**config.mk**
```make
export PLATFORM = asap7
export DESIGN_NAME = branch_resolve_unit
export DESIGN_NICKNAME = d
export VERILOG_FILES = /design/src/rtl/branch_resolve_unit.sv
export SDC_FILE = /design/constraint.sdc
export NUM_CORES = 1
export LEC_CHECK = 0
export BUFFER_PORTS_ARGS = -buffer_cell BUFx2_ASAP7_75t_R
export CAP_MARGIN = 20
export CORE_ASPECT_RATIO = 1.2
export CORE_UTILIZATION = 30
export CORNER = TC
export CTS_BUF_LIST = BUFx4_ASAP7_75t_R BUFx8_ASAP7_75t_R
export DETAILED_ROUTE_END_ITERATION = 12
export PLACE_DENSITY_LB_ADDON = 0.12
export SLEW_MARGIN = 10
export SYNTH_ARGS = -nofsm -noshare
export SYNTH_HDL_FRONTEND = slang
export SYNTH_SLANG_ARGS = --single-unit
```
**constraint.sdc**
```tcl
# times in ps, capacitances in fF
create_clock -name clk -period 330 [get_ports clk]
set_input_delay 16.5 -clock clk [delete_from_list [all_inputs] [get_ports clk]]
set_output_delay 16.5 -clock clk [all_outputs]
set_load 10 [all_outputs]
```
**src/rtl/branch_resolve_unit.sv**
```systemverilog
// branch_resolve_unit: EX-side branch resolution, redirect/flush and BTB update.
// Define BRU_STATS_EN to add saturating branch and mispredict counters.
module branch_resolve_unit #(
    parameter int PC_W   = 5,
    parameter int STAT_W = 16
) (
    input  logic              clk,
    input  logic              rst_n,
    input  logic              F_valid,
    input  logic [PC_W-1:0]   F_pc,
    input  logic              F_BP_taken,
    input  logic [PC_W-1:0]   F_BP_target_pc,
    input  logic              F_stall,
    input  logic              MEM_stall,
    input  logic              EX_brn,
    input  logic              EX_cond,
    input  logic [PC_W-1:0]   EX_alu_out,
    output logic [PC_W-1:0]   EX_pc,
    output logic              EX_valid,
    output logic              BU_update,
    output logic              BU_true_taken,
    output logic [PC_W-1:0]   BU_target,
    output logic              BU_mispredict,
    output logic [PC_W-1:0]   BU_redirect_pc,
`ifdef BRU_STATS_EN
    output logic [STAT_W-1:0] BU_branch_cnt,
    output logic [STAT_W-1:0] BU_mispred_cnt,
`endif
    output logic              BU_flush
);
    typedef enum logic {RUN, RECOVER} state_t;
    state_t state, state_nx;
    logic d_valid, d_pt, ex_pt, live;
    logic [PC_W-1:0] d_pc, d_tgt, ex_tgt;

    always_ff @(posedge clk or negedge rst_n)
        if (!rst_n) state <= RUN;
        else state <= state_nx;

    // A predicted-taken non-branch in EX is a stale BTB alias and redirects to fall-through.
    always_comb begin
        live = EX_valid && !MEM_stall && state == RUN;
        BU_update = live && EX_brn;
        BU_true_taken = EX_cond;
        BU_target = EX_alu_out;
        BU_mispredict = EX_brn ? BU_update && (ex_pt != EX_cond || (EX_cond && ex_tgt != EX_alu_out))
                               : live && ex_pt;
        BU_redirect_pc = !BU_mispredict ? '0 : (EX_brn && EX_cond) ? EX_alu_out : EX_pc + PC_W'(1);
        state_nx = BU_mispredict ? RECOVER : RUN;
        BU_flush = state == RECOVER;
    end

    always_ff @(posedge clk or negedge rst_n) begin
        if (!rst_n) begin
            d_valid  <= 1'b0;
            d_pc     <= '0;
            d_pt     <= 1'b0;
            d_tgt    <= '0;
            EX_valid <= 1'b0;
            EX_pc    <= '0;
            ex_pt    <= 1'b0;
            ex_tgt   <= '0;
        end else begin
            if (!F_stall && !MEM_stall) begin
                d_pc  <= F_pc;
                d_pt  <= F_BP_taken;
                d_tgt <= F_BP_target_pc;
            end
            if (!MEM_stall) begin
                EX_pc  <= d_pc;
                ex_pt  <= d_pt;
                ex_tgt <= d_tgt;
            end
            d_valid  <= BU_mispredict ? 1'b0 : (F_stall || MEM_stall) ? d_valid : F_valid;
            EX_valid <= BU_mispredict ? 1'b0 : MEM_stall ? EX_valid : d_valid && !F_stall;
        end
    end

`ifdef BRU_STATS_EN
    always_ff @(posedge clk or negedge rst_n) begin
        if (!rst_n) begin
            BU_branch_cnt  <= '0;
            BU_mispred_cnt <= '0;
        end else begin
            if (BU_update && !(&BU_branch_cnt)) BU_branch_cnt <= BU_branch_cnt + STAT_W'(1);
            if (BU_mispredict && !(&BU_mispred_cnt)) BU_mispred_cnt <= BU_mispred_cnt + STAT_W'(1);
        end
    end
`endif
endmodule
```
# ---- Yosys cells after proc, flatten, opt, wreduce, memory -nomap -nowiden
# Cells that the tools add are included.
dict set report op_classes {
  n_addsub 1
  n_mul 0
  div_mod_pow 0
  n_lt_le_gt_ge 0
  eq_ne 4
  shifts 0
  mux 8
  n_bitwise 1
  n_reduce_logical 13
}
# op count
set op_table {}
lappend op_table {{$mux W5} 2}
lappend op_table {{$logic_and A1 B1 Y1} 9}
lappend op_table {{$mux W1} 6}
lappend op_table {{$add A5 B1 Y5 const B} 1}
lappend op_table {{$ne A5 B5 Y1} 1}
lappend op_table {{$logic_not A1 Y1} 2}
lappend op_table {{$logic_or A1 B1 Y1} 2}
lappend op_table {{$ne A2 B1 Y1 const B} 1}
lappend op_table {{$ne A2 B2 Y1 const B} 1}
lappend op_table {{$ne A1 B1 Y1} 1}
lappend op_table {{$not A1 Y1} 1}
dict set report totals {
  register_bits 25
  latchBits 0
  ramBits 0
  mem_bits_ro 0
  inputBits 23
  out_inout_bits 20
  wordCells 36
  memories 0
}

# ---- Logic depth before layout (Yosys ltp)
# Gate-level depths: netlist (run 1).
dict set report logic_depth {
  word_depth 7
  mapped_depth 6
  mapped_depth_nobuf 4
}

# ---- Worst setup path before layout (run 1)
# OpenSTA, ideal clock, no wires.
dict set report synth_timing {
  path_kind {reg-to-output}
  from {register state, in the netlist BU_flush}
  to {output BU_redirect_pc[1]}
  t_arrival_ps 239.5
  t_required_ps 313.5
  slack_ps 74.0
  stages_incl_launch_ff 6
  n_path_buf 1
  cell_sequence {DFFASRHQNx1 INVx1 AOI211x1 OA21x2 BUFx6f OA211x2}
}
dict set report synth_via {
  elab_chain_cells 6
  word_cells_on_any_way 7
  cone_classes {2 x mux; 1 x bitwise; 4 x reduce/logical}
}
# item line_no
set synth_lines {}
lappend synth_lines {{from (decl)} 32} ;# state_t state, state_nx;
lappend synth_lines {{from (signal assigned)} 38} ;# else state <= state_nx;
lappend synth_lines {{$not A1 Y1 (*)} 42} ;# live = EX_valid && !MEM_stall && state == RUN;
lappend synth_lines {{$logic_and A1 B1 Y1 (*)} 42}
lappend synth_lines {{$logic_and A1 B1 Y1} 43} ;# BU_update = live && EX_brn;
lappend synth_lines {{$logic_and A1 B1 Y1} 46} ;# BU_mispredict = EX_brn ? BU_update && (ex_pt != EX_cond || (EX_cond && ex_tgt != EX_alu_out))
lappend synth_lines {{$mux W1 (*)} 46}
lappend synth_lines {{named net BU_mispredict} 23} ;# output logic BU_mispredict,
lappend synth_lines {{$mux W5 (*)} 48} ;# BU_redirect_pc = !BU_mispredict ? '0 : (EX_brn && EX_cond) ? EX_alu_out : EX_pc + PC_W'(1);
lappend synth_lines {{to (decl)} 24} ;# output logic [PC_W-1:0] BU_redirect_pc,
# Mark *: on every way through the listed nets, which the timed path passes. The rest lies on a longest branch.

# ---- Worst setup path in the final report (run 1)
dict set report layout_timing {
  from {register ex_tgt[0]}
  to {output BU_redirect_pc[1]}
}
dict set report layout_via {
  elab_chain_cells 6
}
# item line_no
set layout_lines {}
lappend layout_lines {{from (decl)} 34} ;# logic [PC_W-1:0] d_pc, d_tgt, ex_tgt;
lappend layout_lines {{from (signal assigned)} 72} ;# ex_tgt <= d_tgt;
lappend layout_lines {{$ne A5 B5 Y1} 46}
lappend layout_lines {{$logic_and A1 B1 Y1} 46}
lappend layout_lines {{$logic_or A1 B1 Y1} 46}
lappend layout_lines {{$logic_and A1 B1 Y1} 46}
lappend layout_lines {{$mux W1} 46}
lappend layout_lines {{$mux W5} 48}
# Every way passes these cells.

==> results_dict.tcl, run 1 <==
set metrics [dict create \
    yosysTopAreaCellShare 0.4966 \
    path_max_fanout 9 \
    share_comb_of_total_power 0.358 \
    clkLatencyLatePin_ps 53 \
    seq_area_frac_synth 0.4966 \
    worst_pin_slew_ps 109.4 \
    drive_gt1_frac 0.4698 \
    start_util 0.3053 \
    critical_path_arrival_ps 301 \
    cpPeakStageDelay_ps 69 \
    cpMaxStageDelayCell "DFFASRHQNx1" \
    drc_errors 0 \
    coreArea_sq_um 62.52 \
    rsz0062_at_grt "false" \
    grt_pass1_vias 1410 \
    maxSlewHeadroom 0.6583 \
    crit_chain "XNOR2x1 -> OR4x1 -> OA21x2 -> OA211x2 -> BUFx2" \
    intPower_uw 143.8 \
    endpoint_kind "output port" \
    avgSynthCellArea_sq_um 0.1503 \
    cellLeakagePower_uw 0.01722 \
    synth_most_common_cell "DFFASRHQNx1" \
    path_class "reg2out" \
    tns_ps 0 \
    synth_cell_types 23 \
    layout.nets 239 \
    root_buffer "BUFx4" \
    yosys-top-cells-count "25 x DFFASRHQNx1, 14 x AO21x1, 13 x NOR2x1" \
    detailed_place_hpwl_um 271.2 \
    min_period_ps 317.1 \
    gp_congestion 0.5136 \
    timing.final.crit_share 0.9610 \
    grt_max_degree 26 \
    slew_violations 0 \
    io_pins 43 \
    grt_pass1_wl_um 592 \
    grt.overflow.total 0 \
    p_per_area_nw_per_um2 8397 \
    min_path_type "in2reg" \
    post_dp_cell_area_sq_um 24.33 \
    route.m3.wl_um 166 \
    startpoint_type "flip-flop" \
    wl_m4_um 22 \
    pwr-share-seq 0.431 \
    status "finished clean" \
    first_iter_violations 16 \
    clock_skew_ps 3.046 \
    yosys-top-cells-area "DFFASRHQNx1 50%, AO21x1 6.4%, NOR2x1 6.0%" \
    avgViaCountPerCell 4.928 \
    ir_drop_mv 1.821 \
    netlist_area_sq_um 19.09 \
    clk_pin_slew_ps 26 \
    yosysWarnings 1 \
    ys_ff_latch 25 \
    wl_per_cell_um 1.265 \
    routed_wl_um 353 \
    stdcell_area_sq_um 26.71 \
    vias 1375 \
    antenna_cells 0 \
    std_cell_rows 32 \
    track_usage 0.04672 \
    fmax_mhz 3153 \
    crit_required_ps 314 \
    wl_m2_um 150 \
    switchingPower_uw 80.52 \
    maxCapViolCount 0 \
    cts_tree "done" \
    cts_buffer_depth 2 \
    finalSetupViolations 0 \
    syn_inst 127 \
    dieArea_sq_um 99.65 \
    dominantRegCellSynth "DFFASRHQNx1" \
    hold_viol 0 \
    h-tree-depth 1 \
    ant_nets 0 \
    first_pass_iters 3 \
    cts.sink_count 25 \
    portBuffers 42 \
    clockPowerShare 0.212 \
    area_growth_pct 39.96 \
    synthArstFlopShare 1.000 \
    swShare 0.3590 \
    yosysTopAreaCell "DFFASRHQNx1" \
    cts_setup_buffers 0 \
    fp.dieW_um 9.281 \
    cts_made_buffers 3 \
    die_height_um 10.74 \
]
[metrics by stage]
stage	setup WS, ps	hold WS, ps	power [uW]	std cells	utilization
global placement	74.32	37.28	173.9	248	0.3892
detailed placement	72.21	37.56	174.4	248	0.3892
finish	12.87	0.4188	224.3	279	0.4272
global route	2.352	1.583	232.6	279	0.4272
floorplan	74.04	-4.663	158.9	151	-
CTS	10.19	0.3736	226.9	279	0.4272
[cell usage in the layout (no fill, tap or decap), drive strengths merged]
cell type,Yosys,final
OR2,1,1
TIEHI,1,25
NOR2,13,13
INV,8,8
OA211,1,1
AOI21,6,6
AND4,1,1
OA21,9,9
OR3,3,3
AOI211,1,1
AO21,14,14
DFFASRHQN,25,25
AND2,8,8
XNOR2,7,7
OR4,2,2
NAND2,9,9
BUF,11,75
OAI22,1,1
AND3,6,6
[metal layers]
| metal | track usage | part of all wire |
|---|---|---|
| M2 | 0.09881 | 0.42 |
| M3 | 0.09696 | 0.47 |
| M4 | 0.01589 | 0.062 |
| M7 | 0 | 0 |
| M5 | 0.01571 | 0.040 |
| M6 | 0 | 0 |
[logic make-up after synthesis]
kind of cell              Yosys count  share of synthesized area
AOI/OAI and AO/OA                  32                     0.1719
xor gates and xnor gates            7                    0.06035
buffers and inverters              19                    0.06570
DFF                                25                     0.4966
other                               1                   0.002292
and+or+nand+nor                    43                     0.2032
[power groups by stage]
stage               combinational (uW)  clock (uW)  sequential [uW]
floorplan                         61.2           0             97.7
global placement                  75.0           0             98.9
detailed placement                75.4           0             98.9
CTS                               80.9        49.3             96.8
global route                      83.8        51.2             97.6
finish                            80.2        47.5             96.6
[cell type report]
cell class,count,area [sq um]
tie,25,1.094
multi-input combinational,82,8.311
clock buffer,4,0.4082
fill,375,35.81
inverter,8,0.3499
sequential,25,9.477
timing repair buffer,71,5.205
tap,64,1.866
[worst max-delay path: cells and delay by family (launching register included)]
family          cells  cell delay, ps
buf+inv             1              36
flops               1              69
compound gates      2              77
xor+xnor            1              26
simple gates        1              38
[path summary, 6_finish.rpt]
path	end	startpoint	cells past startpoint	slack (ps)
worst max-delay path	BU_redirect_pc[1]	ex_tgt[0]	5	13
worst min-delay path	ex_pt	MEM_stall	3	0.4
worst max register to register	EX_valid	ex_tgt[3]	4	126
worst min register to register	ex_tgt[0]	d_tgt[0]	1	56
max in group asynchronous	d_pc[1]	rst_n	3	297
min in group asynchronous	EX_valid	rst_n	3	6
[registers in the layout, summed over array words and instances, names as in the netlist]
register  flops
ex_pt         1
EX_pc         5
d_valid       1
d_pt          1
d_tgt         5
BU_flush      1
EX_valid      1
d_pc          5
ex_tgt        5
[what timing repair did]
action	CTS	global route
gates resized for setup	0	0
endpoints found under the hold margin	38	0
hold buffers	27	0
endpoints found under the setup margin	0	0
(Power assumes the default switching activity.)
==> inputs of run 2 (changes only) <==
==> constraint.sdc (replaced) <==
# times in ps, capacitances in fF
create_clock -name clk -period 280 [get_ports clk]
set_input_delay 14 -clock clk [delete_from_list [all_inputs] [get_ports clk]]
set_output_delay 14 -clock clk [all_outputs]
set_load 10 [all_outputs]
==> results_dict.tcl, run 2 (synthesized netlist as in run 1, its figures left out) <==
set metrics [dict create \
    fillers 371 \
    portBuffers 42 \
    status "finished, violations left" \
    finalSetupViolations 6 \
    avgViaCountPerCell 4.945 \
    h-tree-depth 1 \
    rrSetupSlack_ps 8 \
    detailed_place_hpwl_um 281.7 \
    track_usage 0.04795 \
    finalPower_uw 273.3 \
    setup_ws_ps -14.48 \
    timing.final.crit_share 1.052 \
    multi_input_area_sq_um 8.427 \
    fmax_mhz 3396 \
    cellLeakagePower_uw 0.02179 \
    gp_congestion 0.5239 \
    min_period_ps 294.5 \
    drive_gt1_frac 0.4933 \
    clk_pin_slew_ps 25 \
    vias 1429 \
    tns_ps -67.59 \
    rsz0062_at_grt "true" \
    cpMaxStageDelayCell "DFFASRHQNx1" \
    layout_commonest_cell "BUFx2" \
    critical_path_arrival_ps 280 \
    dieArea_sq_um 99.65 \
    startpoint_type "flip-flop" \
    ant_nets 0 \
    drc_errors 0 \
    layout.nets 249 \
    wl_per_cell_um 1.291 \
    first_pass_iters 2 \
    maxSlewHeadroom 0.6577 \
    antenna_cells 0 \
    final_cell_mix "66 x BUFx2, 25 x DFFASRHQNx1, 25 x TIEHIx1" \
    fp.dieW_um 9.281 \
    grt.overflow.total 0 \
    crit_chain "XNOR2x1 -> OR4x1 -> OA21x2 -> OA211x2 -> BUFx6f" \
    min_path_type "in2async" \
    r2r-start "ex_tgt[3]" \
    first_iter_violations 19 \
    violations "setup timing" \
    path_max_fanout 3 \
    grt_pass1_wl_um 611 \
    cts_tree "done" \
    clock_skew_ps 2.741 \
    path_class "reg2out" \
    io_pins 43 \
    dp_cells 248 \
    endpoint_kind "output port" \
    std_cell_rows 32 \
    cts_buffer_depth 2 \
    coreArea_sq_um 62.52 \
    crit_required_ps 266 \
    grt_max_degree 26 \
    critical_path.startpoint "ex_tgt[3]" \
    start_util 0.3053 \
    routed_wl_um 373 \
    grt_pass1_vias 1374 \
    cts_made_buffers 3 \
    slew_violations 0 \
    ir_drop_mv 2.371 \
    area_growth_pct 49.66 \
    root_buffer "BUFx4" \
    cts.sink_count 25 \
    die_height_um 10.74 \
    maxCapViolCount 0 \
    hold_viol 0 \
    clkLatencyLatePin_ps 53 \
    p_per_area_nw_per_um2 9570 \
    cpPeakStageDelay_ps 69 \
    worst_pin_slew_ps 109.5 \
    seqCellArea_sq_um 9.477 \
    fin_cells 289 \
]
-- run 2: repair_timing --
item | CTS | global route
pin swaps | 3 | 4
resized for setup | 18 | 7
endpoints found under the hold margin | 44 | 0
endpoints found under the setup margin | 6 | 6
setup buffers | 4 | 3
hold buffers | 30 | 0
-- run 2: final timing paths --
| path | end | depth (start not counted) |
|---|---|---|
| hold reg to reg | ex_tgt[0] | 1 |
| max in group asynchronous | EX_pc[4] | 3 |
| setup / recovery | BU_redirect_pc[1] | 5 |
| setup reg to reg | EX_valid | 8 |
| hold / removal | d_valid | 3 |
| min in group clk | d_tgt[3] | 4 |
-- run 2: layer usage --
metal	GRT usage	up-vias	wire, um
M1	-	578	-
M2	0.1073	764	150
M3	0.09312	68	178
M4	0.01589	19	27
M5	0.01832	0	16
M6	0	0	0
M7	0	-	0
-- run 2: report_power, final --
part           switching [uW]  internal [uW]
logic                    55.4           48.3
clock network            30.2           25.8
registers                11.7            102
-- run 2: final cells by class --
cell class	count	share of cell area
sequential	25	0.3318
multi-input combinational	82	0.2950
timing repair buffer	81	0.2430
tap	64	0.06534
tie	25	0.03828
clock buffer	4	0.01429
inverter	8	0.01225
-- run 2: critical path, delay by kind of cell, from the launching register on --
family	cells	cell delay, ps
XOR/XNOR	1	26
buffers and inverters	1	24
AND/OR/NAND/NOR	1	38
AO/OA/AOI/OAI	2	69
flip-flops	1	69
-- run 2: stage by stage --
step / hold WS (ps) / util / worst slack [ps] / cell area (sq um)
global placement: 34.54 / 0.3892 / 27.00 / 24.33
finish: 3.919 / 0.4569 / -14.48 / 28.56
floorplan: -7.163 / - / 26.54 / 20.14
global route: 7.035 / 0.4569 / -21.84 / 28.56
detailed placement: 34.63 / 0.3892 / 24.39 / 24.33
CTS: 5.665 / 0.4433 / -17.26 / 27.72
==> inputs of run 3 (changes only) <==
--- a/config.mk
+++ b/config.mk
@@ -12,7 +12,7 @@
 export CORNER = TC
 export CTS_BUF_LIST = BUFx4_ASAP7_75t_R BUFx8_ASAP7_75t_R
 export DETAILED_ROUTE_END_ITERATION = 12
-export PLACE_DENSITY_LB_ADDON = 0.12
+export PLACE_DENSITY_LB_ADDON = 0.25
 export SLEW_MARGIN = 10
 export SYNTH_ARGS = -nofsm -noshare
 export SYNTH_HDL_FRONTEND = slang
==> results_dict.tcl, run 3 (synthesized netlist as in run 1, its figures left out) <==
set metrics [dict create \
    violations "setup timing" \
    cts_buffer_depth 2 \
    wl_m4_um 29 \
    worst_pin_slew_ps 110.4 \
    fmax_mhz 3398 \
    portBuffers 42 \
    clkLatencyLatePin_ps 53 \
    endpoint_kind "output port" \
    min_path_type "in2async" \
    vias 1432 \
    root_buffer "BUFx4" \
    avgViaCountPerCell 4.990 \
    cts_made_buffers 3 \
    antenna_cells 0 \
    ant_nets 0 \
    grt.overflow.total 0 \
    dp_slack_ps 23.98 \
    cts_tree "done" \
    cpPeakStageDelay_ps 69 \
    track_usage 0.04529 \
    cellLeakagePower_uw 0.02088 \
    die_height_um 10.74 \
    area_growth_pct 47.90 \
    maxCapViolCount 0 \
    layout_commonest_cell "BUFx2" \
    p_per_area_nw_per_um2 9621 \
    fp.dieW_um 9.281 \
    drive_gt1_frac 0.4888 \
    ir_drop_mv 2.456 \
    grt_max_degree 26 \
    first_pass_iters 2 \
    grt_pass1_wl_um 577 \
    timing.final.crit_share 1.051 \
    path_class "reg2out" \
    fillers 360 \
    path_max_fanout 3 \
    grt_pass1_vias 1379 \
    drc_errors 0 \
    min_period_ps 294.3 \
    first_iter_violations 11 \
    route.m3.wl_um 162 \
    crit_chain "XNOR2x1 -> OR4x1 -> OA21x2 -> OA211x2 -> BUFx6f" \
    layout.nets 247 \
    wl_m2_um 141 \
    detailed_place_hpwl_um 265.1 \
    rsz0062_at_grt "true" \
    status "finished, violations left" \
    finalPower_uw 271.6 \
    critical_path_arrival_ps 280 \
    dieArea_sq_um 99.65 \
    routed_wl_um 348 \
    wl_per_cell_um 1.213 \
    clock_skew_ps 1.919 \
    maxSlewHeadroom 0.6549 \
    final_util 0.4515 \
    crit_required_ps 266 \
    cts.sink_count 25 \
    clk_pin_slew_ps 25 \
    slew_violations 0 \
    h-tree-depth 1 \
    rrSetupSlack_ps 64 \
    std_cell_rows 32 \
    setup_ws_ps -14.30 \
    start_util 0.3053 \
    finalSetupViolations 5 \
    hold_viol 0 \
    gp_congestion 0.5023 \
    coreArea_sq_um 62.52 \
    final_cell_mix "65 x BUFx2, 25 x DFFASRHQNx1, 25 x TIEHIx1" \
    io_pins 43 \
    cpMaxStageDelayCell "DFFASRHQNx1" \
    r2r.worst_path.cells 5 \
    startpoint_type "flip-flop" \
]
## run 3: cell count changes in the layout (fill, tap and decap cells not counted)
cell,delta
BUFx12f,-1
BUFx2,-1
## run 3: stage by stage
stage                     area (sq um)  std cells  TNS, ps  hold WS, ps
after floorplan                  20.14        151        0       -7.163
after global placement           24.33        248        0        34.71
after detailed placement         24.33        248        0        35.01
after CTS                        27.66        286   -29.23        3.765
after global routing             28.23        287   -110.2        5.717
final                            28.23        287   -65.33       0.9446
## run 3: critical path, delay by kind of cell (launching register included)
| family | cells | cell delay [ps] |
|---|---|---|
| flops | 1 | 69 |
| compound gates | 2 | 69 |
| simple gates | 1 | 37 |
| xor+xnor | 1 | 26 |
| buf+inv | 1 | 24 |
## run 3: final cells by class
class                      count  area, sq um  area share
tie                           25        1.094     0.03874
inverter                       8       0.3499     0.01240
multi-input combinational     82        8.427      0.2986
tap                           64        1.866     0.06612
sequential                    25        9.477      0.3357
timing repair buffer          79        6.605      0.2340
clock buffer                   4       0.4082     0.01446
## run 3: routing by layer
| metal | vias up | share of wire | global-route usage |
|---|---|---|---|
| M2 | 771 | 0.41 | 0.09859 |
| M4 | 19 | 0.083 | 0.01671 |
| M5 | 0 | 0.043 | 0.02138 |
| M1 | 574 | - | - |
| M3 | 68 | 0.47 | 0.08608 |
| M6 | 0 | 0 | 0 |
| M7 | - | 0 | 0 |
## run 3: repair_timing
action,in CTS,in global routing
pin swaps,2,4
endpoints found under the setup margin,6,6
gates cloned,0,0
endpoints found under the hold margin,44,0
gates resized for setup,15,7
hold buffers,29,0
setup buffers,5,1
## run 3: final timing paths
kind | to | startpoint
worst max register to register | EX_valid | ex_tgt[3]
min in group clk | d_pc[4] | F_pc[4]
worst min-delay path | d_valid | rst_n
worst min register to register | ex_tgt[3] | d_tgt[3]
max in group asynchronous | d_tgt[3] | rst_n
worst max-delay path | BU_redirect_pc[1] | ex_tgt[3]
## run 3: where the power goes
part | internal, uW | switching, uW
sequential | 102 | 11.1
combinational | 47.5 | 55.0
clock | 25.8 | 30.2
